File: config.mk
export PLATFORM = asap7
export DESIGN_NAME = pipeline_batch_feeder
export DESIGN_NICKNAME = d
export VERILOG_FILES = /design/src/rtl/pipeline_batch_feeder_pkg.sv /design/src/rtl/pipeline_batch_feeder_hyperpipe.sv /design/src/rtl/pipeline_batch_feeder.sv
export SDC_FILE = /design/constraint.sdc
export NUM_CORES = 1
export LEC_CHECK = 0
export ABC_AREA = 0
export BUFFER_PORTS_ARGS = -buffer_cell BUFx2_ASAP7_75t_R
export CORE_ASPECT_RATIO = 1.1
export CORE_MARGIN = 1
export CORE_UTILIZATION = 47
export CORNER = BC
export DETAILED_ROUTE_END_ITERATION = 8
export PLACE_DENSITY = 0.85
export SYNTH_ARGS = -nofsm -noshare
export SYNTH_HDL_FRONTEND = slang
export SYNTH_SLANG_ARGS = --single-unit
export TNS_END_PERCENT = 1
File: constraint.sdc
# times in ps, capacitances in fF
create_clock -name clk -period 320 [get_ports clk]
set_clock_uncertainty 5 [all_clocks]
set_input_delay 32 -clock clk [delete_from_list [all_inputs] [get_ports clk]]
set_output_delay 32 -clock clk [all_outputs]
set_load 2 [all_outputs]
File: src/rtl/pipeline_batch_feeder_pkg.sv
// rtl/pipeline_batch_feeder_pkg.sv - shared pipeline globals and batch feeder types
package pipeline_batch_feeder_pkg;

  localparam int PCOEFF_COUNT_BITWIDTH = 32;
  localparam int PCOEFF_SUM_BITWIDTH   = PCOEFF_COUNT_BITWIDTH + 35;

  localparam int BOT_W      = 128;
  localparam int PERM_W     = 6;
  localparam int MEM_W      = BOT_W + PERM_W;
  localparam int INFLIGHT_W = 8;

  typedef enum logic [1:0] {
    ST_IDLE      = 2'd0,
    ST_STREAM    = 2'd1,
    ST_TERMINATE = 2'd2
  } feeder_state_e;

endpackage

File: src/rtl/pipeline_batch_feeder_hyperpipe.sv
// rtl/pipeline_batch_feeder_hyperpipe.sv - aligns a read strobe with its memory return
// Data is passed through only when the delayed strobe is set, so idle cycles write zeros.
module pipeline_batch_feeder_hyperpipe #(
  parameter int CYCLES = 2,
  parameter int DATA_W = 134
) (
  input  logic              clk,
  input  logic              rst,
  input  logic              valid_i,
  input  logic [DATA_W-1:0] data_i,
  output logic              valid_o,
  output logic [DATA_W-1:0] data_o
);

  logic [CYCLES-1:0] valid_q;

  always_ff @(posedge clk) begin
    if (!rst) begin
      valid_q <= '0;
    end else begin
      valid_q[0] <= valid_i;
      for (int i = 1; i < CYCLES; i++) begin
        valid_q[i] <= valid_q[i-1];
      end
    end
  end

  assign valid_o = valid_q[CYCLES-1];
  assign data_o  = valid_o ? data_i : '0;

endmodule

File: src/rtl/pipeline_batch_feeder.sv
// rtl/pipeline_batch_feeder.sv - streams batches of bot entries into the pipeline and returns results
module pipeline_batch_feeder
  import pipeline_batch_feeder_pkg::*;
#(
  parameter int READ_LATENCY    = 2,
  parameter int MAX_OUTSTANDING = 15
) (
  input  logic                             clk,
  input  logic                             rst,
  input  logic                             startBatch,
  input  logic [15:0]                      batchBotCount,
  input  logic [15:0]                      batchBaseAddr,
  output logic                             startAccepted,
  output logic                             memReadEnable,
  output logic [15:0]                      memReadAddr,
  input  logic [MEM_W-1:0]                 memReadData,
  output logic                             writeData,
  output logic [BOT_W-1:0]                 bot,
  output logic [PERM_W-1:0]                validBotPermutes,
  output logic                             batchDone,
  input  logic                             slowDownInput,
  input  logic                             resultsAvailable,
  output logic                             grabResults,
  input  logic [PCOEFF_SUM_BITWIDTH-1:0]   pcoeffSum,
  input  logic [PCOEFF_COUNT_BITWIDTH-1:0] pcoeffCount,
  output logic                             resultValid,
  input  logic                             resultReady,
  output logic [PCOEFF_SUM_BITWIDTH-1:0]   resultSum,
  output logic [PCOEFF_COUNT_BITWIDTH-1:0] resultCount,
  output logic [3:0]                       outstanding,
  output logic                             protocolError
);

  feeder_state_e                    state_q;
  logic [15:0]                      addr_q;
  logic [15:0]                      remaining_q;
  logic                             term_q;
  logic [INFLIGHT_W-1:0]            inflight_q, inflight_d;
  logic [3:0]                       outstanding_q, outstanding_d;
  logic                             error_q, error_d;
  logic                             cap_pending_q;
  logic                             res_valid_q;
  logic [PCOEFF_SUM_BITWIDTH-1:0]   res_sum_q;
  logic [PCOEFF_COUNT_BITWIDTH-1:0] res_count_q;

  logic             accept;
  logic             rd_issue;
  logic             capture;
  logic             drained;
  logic             aligned_valid;
  logic [MEM_W-1:0] aligned_data;

  assign startAccepted = (state_q == ST_IDLE) && (outstanding_q < 4'(MAX_OUTSTANDING));
  assign accept        = startAccepted && startBatch;
  assign rd_issue      = (state_q == ST_STREAM) && !slowDownInput && (remaining_q != '0);
  assign capture       = cap_pending_q;
  assign grabResults   = resultsAvailable && !res_valid_q && !cap_pending_q;
  // The last return may land this very cycle; counting it lets the terminator follow immediately.
  assign drained       = (inflight_q == '0) ||
                         ((inflight_q == INFLIGHT_W'(1)) && aligned_valid);

  pipeline_batch_feeder_hyperpipe #(
    .CYCLES (READ_LATENCY),
    .DATA_W (MEM_W)
  ) u_align (
    .clk     (clk),
    .rst     (rst),
    .valid_i (rd_issue),
    .data_i  (memReadData),
    .valid_o (aligned_valid),
    .data_o  (aligned_data)
  );

  always_comb begin
    inflight_d    = inflight_q + INFLIGHT_W'(rd_issue) - INFLIGHT_W'(aligned_valid);
    outstanding_d = outstanding_q;
    error_d       = error_q;
    if (capture && (outstanding_q == '0)) begin
      error_d = 1'b1;
    end
    if (accept && !capture) begin
      outstanding_d = outstanding_q + 4'd1;
    end else if (!accept && capture && (outstanding_q != '0)) begin
      outstanding_d = outstanding_q - 4'd1;
    end
  end

  always_ff @(posedge clk) begin
    if (!rst) begin
      state_q     <= ST_IDLE;
      addr_q      <= '0;
      remaining_q <= '0;
      term_q      <= 1'b0;
    end else begin
      term_q <= 1'b0;
      case (state_q)
        ST_IDLE: begin
          if (accept) begin
            addr_q      <= batchBaseAddr;
            remaining_q <= batchBotCount;
            state_q     <= (batchBotCount == '0) ? ST_TERMINATE : ST_STREAM;
          end
        end
        ST_STREAM: begin
          if (rd_issue) begin
            addr_q      <= addr_q + 16'd1;
            remaining_q <= remaining_q - 16'd1;
            if (remaining_q == 16'd1) begin
              state_q <= ST_TERMINATE;
            end
          end
        end
        ST_TERMINATE: begin
          if (drained) begin
            term_q  <= 1'b1;
            state_q <= ST_IDLE;
          end
        end
        default: state_q <= ST_IDLE;
      endcase
    end
  end

  always_ff @(posedge clk) begin
    if (!rst) begin
      inflight_q    <= '0;
      outstanding_q <= '0;
      error_q       <= 1'b0;
      cap_pending_q <= 1'b0;
      res_valid_q   <= 1'b0;
      res_sum_q     <= '0;
      res_count_q   <= '0;
    end else begin
      inflight_q    <= inflight_d;
      outstanding_q <= outstanding_d;
      error_q       <= error_d;
      cap_pending_q <= grabResults;
      if (capture) begin
        res_valid_q <= 1'b1;
        res_sum_q   <= pcoeffSum;
        res_count_q <= pcoeffCount;
      end else if (res_valid_q && resultReady) begin
        res_valid_q <= 1'b0;
      end
    end
  end

  assign memReadEnable    = rd_issue;
  assign memReadAddr      = addr_q;
  assign writeData        = aligned_valid | term_q;
  assign batchDone        = term_q;
  assign bot              = aligned_data[MEM_W-1:PERM_W];
  assign validBotPermutes = aligned_data[PERM_W-1:0];
  assign resultValid      = res_valid_q;
  assign resultSum        = res_sum_q;
  assign resultCount      = res_count_q;
  assign outstanding      = outstanding_q;
  assign protocolError    = error_q;

endmodule

==> Yosys cells after proc, flatten, opt, wreduce, memory -nomap -nowiden <==
Index checks and enable logic that the tools add are counted.
{ "op_classes": {"add_sub_neg": 6, "mul": 0, "n_div": 0, "n_lt_le_gt_ge": 1, "eq_ne": 8, "shifts": 0, "mux": 18, "bitwise": 1, "n_reduce_logical": 29} }
{ "ops": {"columns": ["operator", "n"], "rows": [
  ["134-bit two-way mux", 1],
  ["16-bit two-way mux", 4],
  ["16-bit one-hot mux with 2 select lines", 2],
  ["16-bit by 1-bit adder with 16-bit output, second input constant", 1],
  ["16-bit by 1-bit equality test with 1-bit output, second input constant", 1],
  ["16-bit logical NOT", 1],
  ["16-bit nonzero test", 1],
  ["16-bit by 1-bit subtractor with 16-bit output, second input constant", 1],
  ["1-bit logical AND", 12],
  ["2-bit two-way mux", 5],
  ["8-bit by 1-bit adder with 8-bit output", 1],
  ["8-bit by 1-bit equality test with 1-bit output, second input constant", 1],
  ["8-bit logical NOT", 1],
  ["4-bit two-way mux", 2],
  ["8-bit by 1-bit subtractor with 8-bit output", 1],
  ["2-bit != test, second input constant", 3],
  ["2-bit one-hot mux with 3 select lines", 1],
  ["2-bit nonzero test", 3],
  ["4-bit by 1-bit adder with 4-bit output, second input constant", 1],
  ["1-bit logical NOT", 4],
  ["4-bit logical NOT", 1],
  ["4-bit < comparator, second input constant", 1],
  ["4-bit AND reduction", 1],
  ["4-bit nonzero test", 1],
  ["other kinds (10)", 12]
]} }
{ "totals": {"register_bits": 151, "latch_bits": 0, "mem_bits_rw": 0, "rom_bits": 0, "input_bits": 271, "wordCells": 75, "n_memories": 0} }

==> Logic depth before layout (Yosys ltp) <==
Gate-level depths: netlist (run 1).
{ "logic_depth": {"ltp_word": 8, "ltp_mapped": 12, "ltp_nobuf": 9} }

==> Hierarchy <==
From an unflattened synthesis (run 1), not the netlist that was laid out.
{ "unflattened": {"cells_unflattened": 1010, "hier_area_um2": 125.184} }
{ "by_module_without_submodules": {"columns": ["mod", "instances", "cells_each", "area_per_inst_um2", "seq_area_each_um2"], "rows": [
  ["pipeline_batch_feeder", 1, 856, 107.484, 43.448],
  ["pipeline_batch_feeder_hyperpipe", 1, 154, 17.700, 0.583]
]} }

==> Worst setup path before layout (run 1) <==
Ideal clock, no wire load.
{ "synth_timing": {"kind": "register -> register", "start": "register remaining_q[10]", "end": "register inflight_q[4]", "setup_ps": 15.0, "t_arrival_ps": 275.9, "required_time_ps": 300.0, "setup_slack_ps": 24.1, "stages_incl_launch_ff": 12, "n_path_buf": 2, "path_cell_list": "DFFHQNx1 AND4x2 AND4x1 AO21x2 BUFx6f BUFx6f NOR2x1 FAx1 OR4x1 OA21x2 XOR2x2 AND2x2"} }
{ "synth_between": {"elab_chain_cells": 4} }
{ "synth_rtl": {"columns": ["element", "line", "text"], "rows": [
  ["start, declared", "pipeline_batch_feeder.sv:36", "logic [15:0] remaining_q;"],
  ["start signal, assigned", "pipeline_batch_feeder.sv:100", "remaining_q <= batchBotCount;"],
  ["start signal, assigned", "pipeline_batch_feeder.sv:107", "remaining_q <= remaining_q - 16'd1;"],
  ["16-bit nonzero test", "pipeline_batch_feeder.sv:55", "assign rd_issue = (state_q == ST_STREAM) && !slowDownInput && (remaining_q != '0);"],
  ["1-bit logical AND", "pipeline_batch_feeder.sv:55", null],
  ["8-bit by 1-bit adder with 8-bit output", "pipeline_batch_feeder.sv:75", "inflight_d = inflight_q + INFLIGHT_W'(rd_issue) - INFLIGHT_W'(aligned_valid);"],
  ["8-bit by 1-bit subtractor with 8-bit output", "pipeline_batch_feeder.sv:75", null],
  ["end signal, assigned", "pipeline_batch_feeder.sv:134", "inflight_q <= inflight_d;"],
  ["end, declared", "pipeline_batch_feeder.sv:38", "logic [INFLIGHT_W-1:0] inflight_q, inflight_d;"]
]} }
Every way passes these cells.
A chain may end at the register's enable or synchronous reset.

==> Worst setup path in the final report (run 1) <==
{ "layout_timing": {"start": "register u_align.valid_q[1]", "end": "output port bot[103]"} }
{ "layout_between": {"elab_chain_cells": 1} }
{ "layout_rtl": {"columns": ["element", "line", "text"], "rows": [
  ["start, declared", "pipeline_batch_feeder_hyperpipe.sv:15", "logic [CYCLES-1:0] valid_q;"],
  ["start signal, assigned by index", "pipeline_batch_feeder_hyperpipe.sv:23", "valid_q[i] <= valid_q[i-1];"],
  ["134-bit two-way mux", "pipeline_batch_feeder_hyperpipe.sv:29", "assign data_o = valid_o ? data_i : '0;"],
  ["end, declared", "pipeline_batch_feeder.sv:18", "output logic [BOT_W-1:0] bot,"]
]} }
Every way passes these cells.

==> results of run 1 <==
-- what timing repair did --
item	in CTS	in global routing
hold buffers	81	42
setup endpoints to repair	1	1
hold endpoints to repair	75	43
gates resized for setup	3	2
-- layout make-up --
cell class / count / area, µm²
multi-input combinational: 625 / 64.3
tap: 124 / 3.62
inverter: 156 / 6.91
sequential: 151 / 44.1
clock inverter: 11 / 2.84
timing repair buffer: 666 / 49.0
fill: 1158 / 79.9
clock buffer: 21 / 5.12
-- critical path: stages, from the launching register on --
cell and delay, ps:
DFFHQNx1 53, INVx2 12, BUFx6f 26, AND2x2 46, BUFx2 19
-- flip-flops by register name, summed over array words and instances (netlist names) --
register,count
resultSum,67
resultCount,32
memReadAddr,16
remaining_q,16
inflight_q,8
outstanding,4
state_q,2
u_align.valid_q,2
batchDone,1
cap_pending_q,1
protocolError,1
resultValid,1
-- cell families after synthesis --
kind of cell	after synthesis	synth area share, %
fa+ha+maj	2	0.336
flops	151	36.2
buf+inv	237	10.8
xor+xnor	12	1.58
simple gates	369	27.2
compound gates	242	23.8
-- report_power, final --
group / total [mW] / switching (mW) / internal [mW]
sequential: 0.921 / 0.0811 / 0.840
combinational: 0.870 / 0.405 / 0.464
clock: 0.863 / 0.362 / 0.500
-- cell usage after synthesis, drive strengths merged --
master,n
AOI211,3
AND5,1
AO32,32
AO22,9
INV,156
XNOR2,9
OR4,11
AO221,4
OAI21,7
AND2,169
XOR2,3
AOI221,12
OR3,9
FA,2
OA31,1
AOI21,6
AND4,20
OR5,5
AO21,36
NAND2,17
AND3,17
NOR2,17
AOI22,2
OA22,2
OR2,102
OAI22,8
BUF,81
OA211,109
NOR3,1
OA21,11
DFFHQN,151
-- final timing paths --
check | endpoint | cells past startpoint | startpoint
setup / recovery | bot[103] | 4 | u_align.valid_q[1]
hold reg to reg | u_align.valid_q[1] | 1 | u_align.valid_q[0]
hold / removal | resultSum[59] | 3 | pcoeffSum[59]
setup reg to reg | inflight_q[4] | 9 | remaining_q[10]
-- per-layer routing --
layer / vias to the layer above / track usage (%)
M7: - / 0
M6: 2 / 0
M5: 8 / 6.55
M4: 353 / 11.7
M3: 1243 / 28.4
M2: 6079 / 28.9
M1: 4596 / -
-- metrics by stage --
step / setup WS [ps] / area, µm² / utilization, % / hold slack [ps] / power [mW]
floorplan: 24.1 / 122 / - / 27.8 / 1.56
global placement: 51.2 / 159 / 62.1 / 28.4 / 1.75
detailed placement: 48.5 / 159 / 62.1 / 28.4 / 1.76
CTS: 6.08 / 173 / 67.5 / 0.0143 / 2.63
global route: 2.83 / 176 / 68.8 / 0.0128 / 2.71
finish: 4.22 / 176 / 68.8 / 2.02 / 2.65
==> results.toml, run 1 <==
[finish]
final_cell_mix = "653 x BUFx2, 169 x AND2x2, 153 x INVx1"
drive_gt1_share_pct = 68.4
final_cells = 1754
num_antenna_cells = 0
areaGrowthSynthToFinish_pct = 44.7
finalNetCount = 1890
layout_commonest_cell = "BUFx2"

[placement]
gp_congestion = 0.593
place_inst = 1599
dp_hpwl_mm = 3.27
port_buffers = 530

[routing]
wl_m3_mm = 1.97
dr_total_vias = 12300
maxUsedRoutingLayer = "M7"
ant_nets = 0
vias_per_cell = 7.00
wl_m4_um = 871
drt_wl_total_mm = 4.44
dr.first_iter.drc_count = 320
firstDrtPassIters = 4
wl_m2_mm = 1.28
drc = 0
wl_per_cell_um = 2.53

[clock_tree]
clk_path_buf_depth = 2
clk_pin_slew_worst_paths_ps = 13
cts_tree = "done"
cts.htree.levels = 4
numCtsBuffers = 17
root_buffer = "BUFx4"
clock_latency_ps = 64
cts_setup_buffers = 0
cts_sinks = 151

[floorplanning]
start_util_pct = 47.5
rows = 62
die_y_um = 18.9
ios = 531
core_area_um2 = 256
die_x_um = 17.3
dieArea_um2 = 327

[setup_path]
worstSetupPathType = "flip-flop to primary output"
critPathArrivalTime_ps = 279
crit_required_ps = 283
r2r_setup_slack_ps = 48
cp-start-kind = "flip-flop"
end_kind = "primary output"
path_max_fanout = 136

[sta]
tns_ps = 0
finalHoldViolations = 0
finalSetupViolCount = 0
rsz0062_at_grt = "no"
relSlewSlack_pct = 8.94
min_period_ps = 316
worstMarginPinSlew_ps = 291
maxSlewViolCount = 0
fmax_ghz = 3.17
fin_crit_sh_pct = 98.7

[power]
vdd_drop_max_mv = 6.64
leakagePower_nw = 118
p_per_area_mw_per_mm2 = 15100

[logic_synthesis]
synth.distinct_cells = 39
synth_area_per_cell_um2 = 0.120
yosysWarnings = 1
netlist_area_um2 = 122
synth_seq_area_share_pct = 36.2
ys_ff_latch = 151
yosysTopAreaCellShare_pct = 36.2
synth_top_cell_by_area = "DFFHQNx1"
syn_inst = 1013
synthTopCellsByArea = "DFFHQNx1 36%, AND2x2 12%, OA211x2 10%"
syn-num-nets = 1286

[worst_hold_path]
hold_class = "primary input to flip-flop"

[outcome]
status = "finished clean"

[grt]
grt_pass1_wl_mm = 6.30
track_usage_pct = 15.3
grt_max_degree = 141
first_global_vias = 11000
grt_overflow = 0

[job]
maxCapViolCount = 0
Power figures use the tool's default switching activity.
==> run 2: changes to the inputs <==
--- a/config.mk
+++ b/config.mk
@@ -12,7 +12,8 @@
 export CORE_UTILIZATION = 47
 export CORNER = BC
 export DETAILED_ROUTE_END_ITERATION = 8
-export PLACE_DENSITY = 0.85
+export PLACE_DENSITY = 0.91
+export SLEW_MARGIN = 20
 export SYNTH_ARGS = -nofsm -noshare
 export SYNTH_HDL_FRONTEND = slang
 export SYNTH_SLANG_ARGS = --single-unit
==> run 2 against run 1 <==
  * Combinational power rose by 1%
  * Flip-flop and latch count unchanged
  * Total power shrank 3.5%
  * Largest cell class unchanged
  * Worst hold slack improved by 0.48 ps
==> results.toml, run 2 (synthesis gave the netlist of run 1 again) <==
[power]
p_per_area_mw_per_mm2 = 14500
vdd_drop_max_mv = 5.68
leakagePower_nw = 118
power.total_mw = 2.56

[grt]
grtUsagem4_pct = 16.8
track_usage_pct = 17.2
grt_overflow = 0
grtUsagem3_pct = 29.7
grt_pass1_wl_mm = 6.85
first_global_vias = 11300
grt-busiest-layer = "M2"
grt_max_degree = 137
use_m2_pct = 31.9

[setup_path]
path_max_fanout = 29
worstSetupPathType = "flip-flop to primary output"
path_cells = "AND4x2 > AND4x1 > AO21x2 > BUFx5 > INVx8 > BUFx2"
crit_required_ps = 283
critPathArrivalTime_ps = 278
cpPeakStageDelay_ps = 50
cp-start-kind = "flip-flop"
end_kind = "primary output"
critPathSlowestCell = "DFFHQNx2"

[floorplanning]
ios = 531
core_area_um2 = 256
dieArea_um2 = 327
rows = 62
die_x_um = 17.3
start_util_pct = 47.5
die_y_um = 18.9

[clock_tree]
cts_sinks = 151
clock_latency_ps = 67
clk_path_buf_depth = 2
numCtsBuffers = 17
cts_tree = "done"
root_buffer = "BUFx4"
cts.htree.levels = 4
clk_pin_slew_worst_paths_ps = 14

[placement]
dpl_cell_area_um2 = 159
dp_hpwl_mm = 3.78
port_buffers = 530
pre_cts_ws_ps = 47.9
gp_congestion = 0.613

[sta]
min_period_ps = 315
rsz0062_at_grt = "no"
finalWorstSetupSlack_ps = 4.90
maxSlewViolCount = 0
fin_crit_sh_pct = 98.5
worstMarginPinSlew_ps = 167
whs_ps = 2.50
finalSetupViolCount = 0
fmax_ghz = 3.17
relSlewSlack_pct = 47.9
finalHoldViolations = 0
tns_ps = 0

[finish]
num_antenna_cells = 0
final_cell_mix = "663 x BUFx2, 169 x AND2x2, 153 x INVx1"
areaGrowthSynthToFinish_pct = 44.9
fillers = 1160
drive_gt1_share_pct = 68.7
fin_area_um2 = 176
largest_register_ff_count = 67
finalNetCount = 1902
layout_commonest_cell = "BUFx2"

[outcome]
status = "finished clean"

[routing]
firstDrtPassIters = 4
ant_nets = 0
drc = 0
wl_per_cell_um = 2.86
drt_wl_total_mm = 5.05
vias_per_cell = 7.23
dr.first_iter.drc_count = 322
dr_total_vias = 12800

[job]
maxCapViolCount = 0

[worst_hold_path]
hold_class = "primary input to flip-flop"
run 2: changes by cell type in the layout (fill, tap and decap cells not counted), moves of 2 or more:
cell	change
BUFx2	+10
INVx5	+2
INVx8	+4
INVx6	-2
BUFx24	-4
CKINVDCx11	+2
run 2: area by class of cell:
class / instances / area, µm² / area share, %
Multi-Input combinational cell: 625 / 64.3 / 36.5
Sequential cell: 151 / 44.1 / 25.0
Inverter: 156 / 6.95 / 3.95
Timing Repair Buffer: 678 / 50.0 / 28.4
Tap cell: 124 / 3.62 / 2.05
Clock inverter: 15 / 3.81 / 2.16
Clock buffer: 17 / 3.37 / 1.91
run 2: worst max-delay path: cells and delay by family (launching register included):
kind                   cells  cell delay, ps
flip-flops                 1              50
AND/OR/NAND/NOR            2              64
buffers and inverters      3              64
AO/OA/AOI/OAI              1              19
run 2: path summary, 6_finish.rpt:
check,end,slack (ps),startpoint,cells past startpoint
setup / recovery,memReadEnable,5,remaining_q[10],6
hold / removal,resultSum[55],3,pcoeffSum[55],3
setup reg to reg,inflight_q[4],50,remaining_q[10],9
hold reg to reg,u_align.valid_q[1],27,u_align.valid_q[0],1
run 2: routing by layer:
metal / part of all wire (%) / wire length (µm)
M4: 23 / 1170
M6: 0 / 0
M3: 42 / 2130
M5: 6.8 / 346
M7: 0 / 0
M2: 28 / 1410
run 2: timing repair:
item / in CTS / in global routing
hold buffers: 70 / 63
endpoints found under the setup margin: 1 / 1
setup buffers: 0 / 0
pin swaps: 0 / 1
gates resized for setup: 3 / 6
hold endpoints to repair: 64 / 63
gates cloned: 0 / 0
run 2: power breakdown:
group / internal (mW) / leakage, nW / switching (mW) / total (mW)
Clock: 0.355 / 5.23 / 0.402 / 0.757
Sequential: 0.840 / 24.7 / 0.0825 / 0.922
Combinational: 0.465 / 87.6 / 0.417 / 0.882
Total: 1.66 / 118 / 0.901 / 2.56
run 2: through the flow:
step	utilization, %	instances
2_1_floorplan	-	1013
3_3_place_gp	62.2	1601
3_5_place_dp	62.2	1601
4_1_cts	67.0	1703
5_1_grt	68.8	1766
6_report	68.8	1766
==> run 3: changes to the inputs <==
--- a/config.mk
+++ b/config.mk
@@ -12,9 +12,10 @@
 export CORE_UTILIZATION = 47
 export CORNER = BC
 export DETAILED_ROUTE_END_ITERATION = 8
-export PLACE_DENSITY = 0.91
-export SLEW_MARGIN = 20
+export PLACE_DENSITY = 0.9
 export SYNTH_ARGS = -nofsm -noshare
 export SYNTH_HDL_FRONTEND = slang
+export SYNTH_HIERARCHICAL = 1
+export SYNTH_MINIMUM_KEEP_SIZE = 0
 export SYNTH_SLANG_ARGS = --single-unit
 export TNS_END_PERCENT = 1
==> run 3 against run 2 <==
  * The flow now finishes with violations (slew limit, setup timing)
  * Routed wire length fell by 16%
  * Register-to-register slack improved by 18 ps
  * Die area rose by 2.7%
  * Combinational power rose by 50%
  * Flip-flop and latch count did not move
  * Clock power rose by 6.6%
  * Maximum frequency fell by 15%
  * Cell area rose by 1.5%
  * Sequential power rose by 15%
  * Count of clock-buffer cells in the layout rose by 3
  * Setup slack got worse by 58 ps
  * Critical path type unchanged
==> results.toml, run 3 <==
[finish]
finalNetCount = 1882
register_area_um2 = 44.1
num_antenna_cells = 0
multi_input_area_um2 = 67.5
final_cell_mix = "648 x BUFx2, 152 x INVx1, 148 x DFFHQNx1"
largest_register_ff_count = 67
areaGrowthSynthToFinish_pct = 42.8
fillers = 1092
layout_commonest_cell = "BUFx2"
final_cells = 1748
drive_gt1_share_pct = 67.9

[setup_path]
cpPeakStageDelay_ps = 58
crit_required_ps = 283
crit_start = "u_align/valid_q[1]"
r2r-end = "inflight_q[4]"
worstSetupPathType = "flip-flop to primary output"
critPathArrivalTime_ps = 336
path_buf_inv = 3
critPathSlowestCell = "AND2x2"
crit_family = "buffers and inverters"
end_kind = "primary output"
cp-start-kind = "flip-flop"
reg2reg_depth = 9
timing.rr.start = "remaining_q[10]"
path_cells = "INVx4 > BUFx8 > AND2x2 > BUFx2"
r2r_setup_slack_ps = 68
path_max_fanout = 120

[outcome]
violations = "slew limit, setup timing"
status = "finished, violations left"

[floorplanning]
ios = 531
start_util_pct = 47.5
core_area_um2 = 264
dieArea_um2 = 336
die_x_um = 17.6
rows = 63
die_y_um = 19.1

[worst_hold_path]
hold_class = "primary input to flip-flop"
hp-start = "pcoeffCount[9]"
holdPathEnd = "resultCount[9]"
holdPathStages = 3

[placement]
pre_cts_ws_ps = 68.1
dp_hpwl_mm = 3.00
gp_congestion = 0.616
port_buffers = 530
place_inst = 1598

[logic_synthesis]
synthTopCellsByArea = "DFFHQNx1 35%, OA211x2 10%, AND2x2 7.9%"
async_flop_share_pct = 0
synth.distinct_cells = 39
synthMostInstantiatedCell = "INVx1"
synth_top_cell_by_area = "DFFHQNx1"
synth-simple-area-share_pct = 29.0
synthXorXnorAreaFrac_pct = 1.41
synth_adder_area_share_pct = 0.326
synth_comb_area_leader = "simple AND/OR/NAND/NOR gates"
ys_ff_latch = 151
netlist_area_um2 = 125
synth_common_cells = "153 x INVx1, 151 x DFFHQNx1, 113 x AND2x2"
yosys_most_used_dff = "DFFHQNx1"
synth_area_per_cell_um2 = 0.124
yosysTopAreaCellShare_pct = 35.2
syn-num-nets = 1283
synth_seq_area_share_pct = 35.2
syn_inst = 1010
synth_compound_area_share_pct = 22.6
yosysWarnings = 33

[clock_tree]
root_buffer = "BUFx4"
cts_setup_buffers = 0
clock_latency_ps = 64
clk_pin_slew_worst_paths_ps = 15
cts_tree = "done"
clk_path_buf_depth = 2
numCtsBuffers = 17
cts.htree.levels = 4
cts_sinks = 151

[routing]
drt_wl_total_mm = 4.24
drc = 0
wl_per_cell_um = 2.43
dr.first_iter.drc_count = 324
ant_nets = 0
vias_per_cell = 7.10
firstDrtPassIters = 4
dr_total_vias = 12400

[grt]
first_global_vias = 11100
grt_max_degree = 149
grt_overflow = 0
track_usage_pct = 13.8
grt_pass1_wl_mm = 5.92

[power]
clockPowerShare_pct = 25.3
leakagePower_nw = 122
p_per_area_mw_per_mm2 = 17800
p_int_mw = 2.03
pwr-share-seq_pct = 33.3
p_switching_mw = 1.15
vdd_drop_max_mv = 7.69
combPwrFrac_pct = 41.4
swShare_pct = 36.1

[sta]
min_period_ps = 373
fin_crit_sh_pct = 116
fmax_ghz = 2.68
maxSlewViolCount = 36
finalHoldViolations = 0
finalWorstSetupSlack_ps = -52.8
relSlewSlack_pct = -9.27
worstMarginPinSlew_ps = 350
finalSetupViolCount = 87

[job]
maxCapViolCount = 0
-- run 3: cell count changes after synthesis, moves of 3 or more --
cell,previous run,this run
AND4x2,3,0
AND4x1,17,21
BUFx6f,4,1
NOR2x1,17,20
AND2x4,0,50
NOR3x1,1,4
BUFx12f,0,7
AND2x2,169,113
-- run 3: kinds of logic after synthesis --
family,Yosys count
AND/OR/NAND/NOR,371
AO/OA/AOI/OAI,238
buffers and inverters,237
flip-flops,151
XOR/XNOR,11
adder cells (fa/ha/maj),2
-- run 3: worst max-delay path by stage --
| stage | end | slack (ps) | cells past startpoint |
|---|---|---|---|
| after floorplan | inflight_q[6] | 38 | 10 |
| after global placement | inflight_q[6] | 72 | 9 |
| after detailed placement | inflight_q[6] | 68 | 9 |
| after CTS | memReadEnable | 11 | 6 |
| after global routing | validBotPermutes[1] | -11 | 4 |
| final | bot[33] | -53 | 4 |
-- run 3: power groups by stage --
stage / logic (mW) / clock network, mW / registers, mW
floorplan: 1.03 / 0 / 1.04
global placement: 1.24 / 0 / 1.08
detailed placement: 1.25 / 0 / 1.08
CTS: 1.28 / 0.807 / 1.06
global route: 1.36 / 0.832 / 1.07
finish: 1.32 / 0.807 / 1.06
-- run 3: repair_timing --
item,in CTS,in global routing
gates resized for setup,0,16
hold buffers,85,33
endpoints found under the setup margin,0,35
hold endpoints to repair,82,33
-- run 3: worst min-delay path, delay by kind of cell --
kind            cells  cell delay, ps
simple gates        1              15
compound gates      1              24
buf+inv             1              11
-- run 3: metrics by stage --
stage	area, µm²	power [mW]	setup TNS [ps]	utilization (%)	hold slack [ps]
2_1_floorplan	125	2.07	0	-	29.2
3_3_place_gp	162	2.32	0	61.3	37.1
3_5_place_dp	162	2.33	0	61.3	36.9
4_1_cts	176	3.14	0	66.6	0.0168
5_1_grt	179	3.25	-333	67.8	-0.0634
6_report	179	3.19	-2974	67.8	2.22
-- run 3: layout make-up --
class                      count  share of cell area (%)
inverter                     156                    3.88
clock buffer                  20                    2.50
timing repair buffer         661                    27.2
sequential                   151                    24.7
multi-input combinational    622                    37.8
clock inverter                12                    1.92
tap                          126                    2.06
-- run 3: metal layers --
layer  vias up  global-route usage (%)  wire (µm)
M1        4572                       -          -
M2        6192                    27.5       1180
M3        1283                    27.8       2000
M4         359                    6.22        714
M5           0                    6.26        352
M6           0                       0          0
M7           -                       0          0
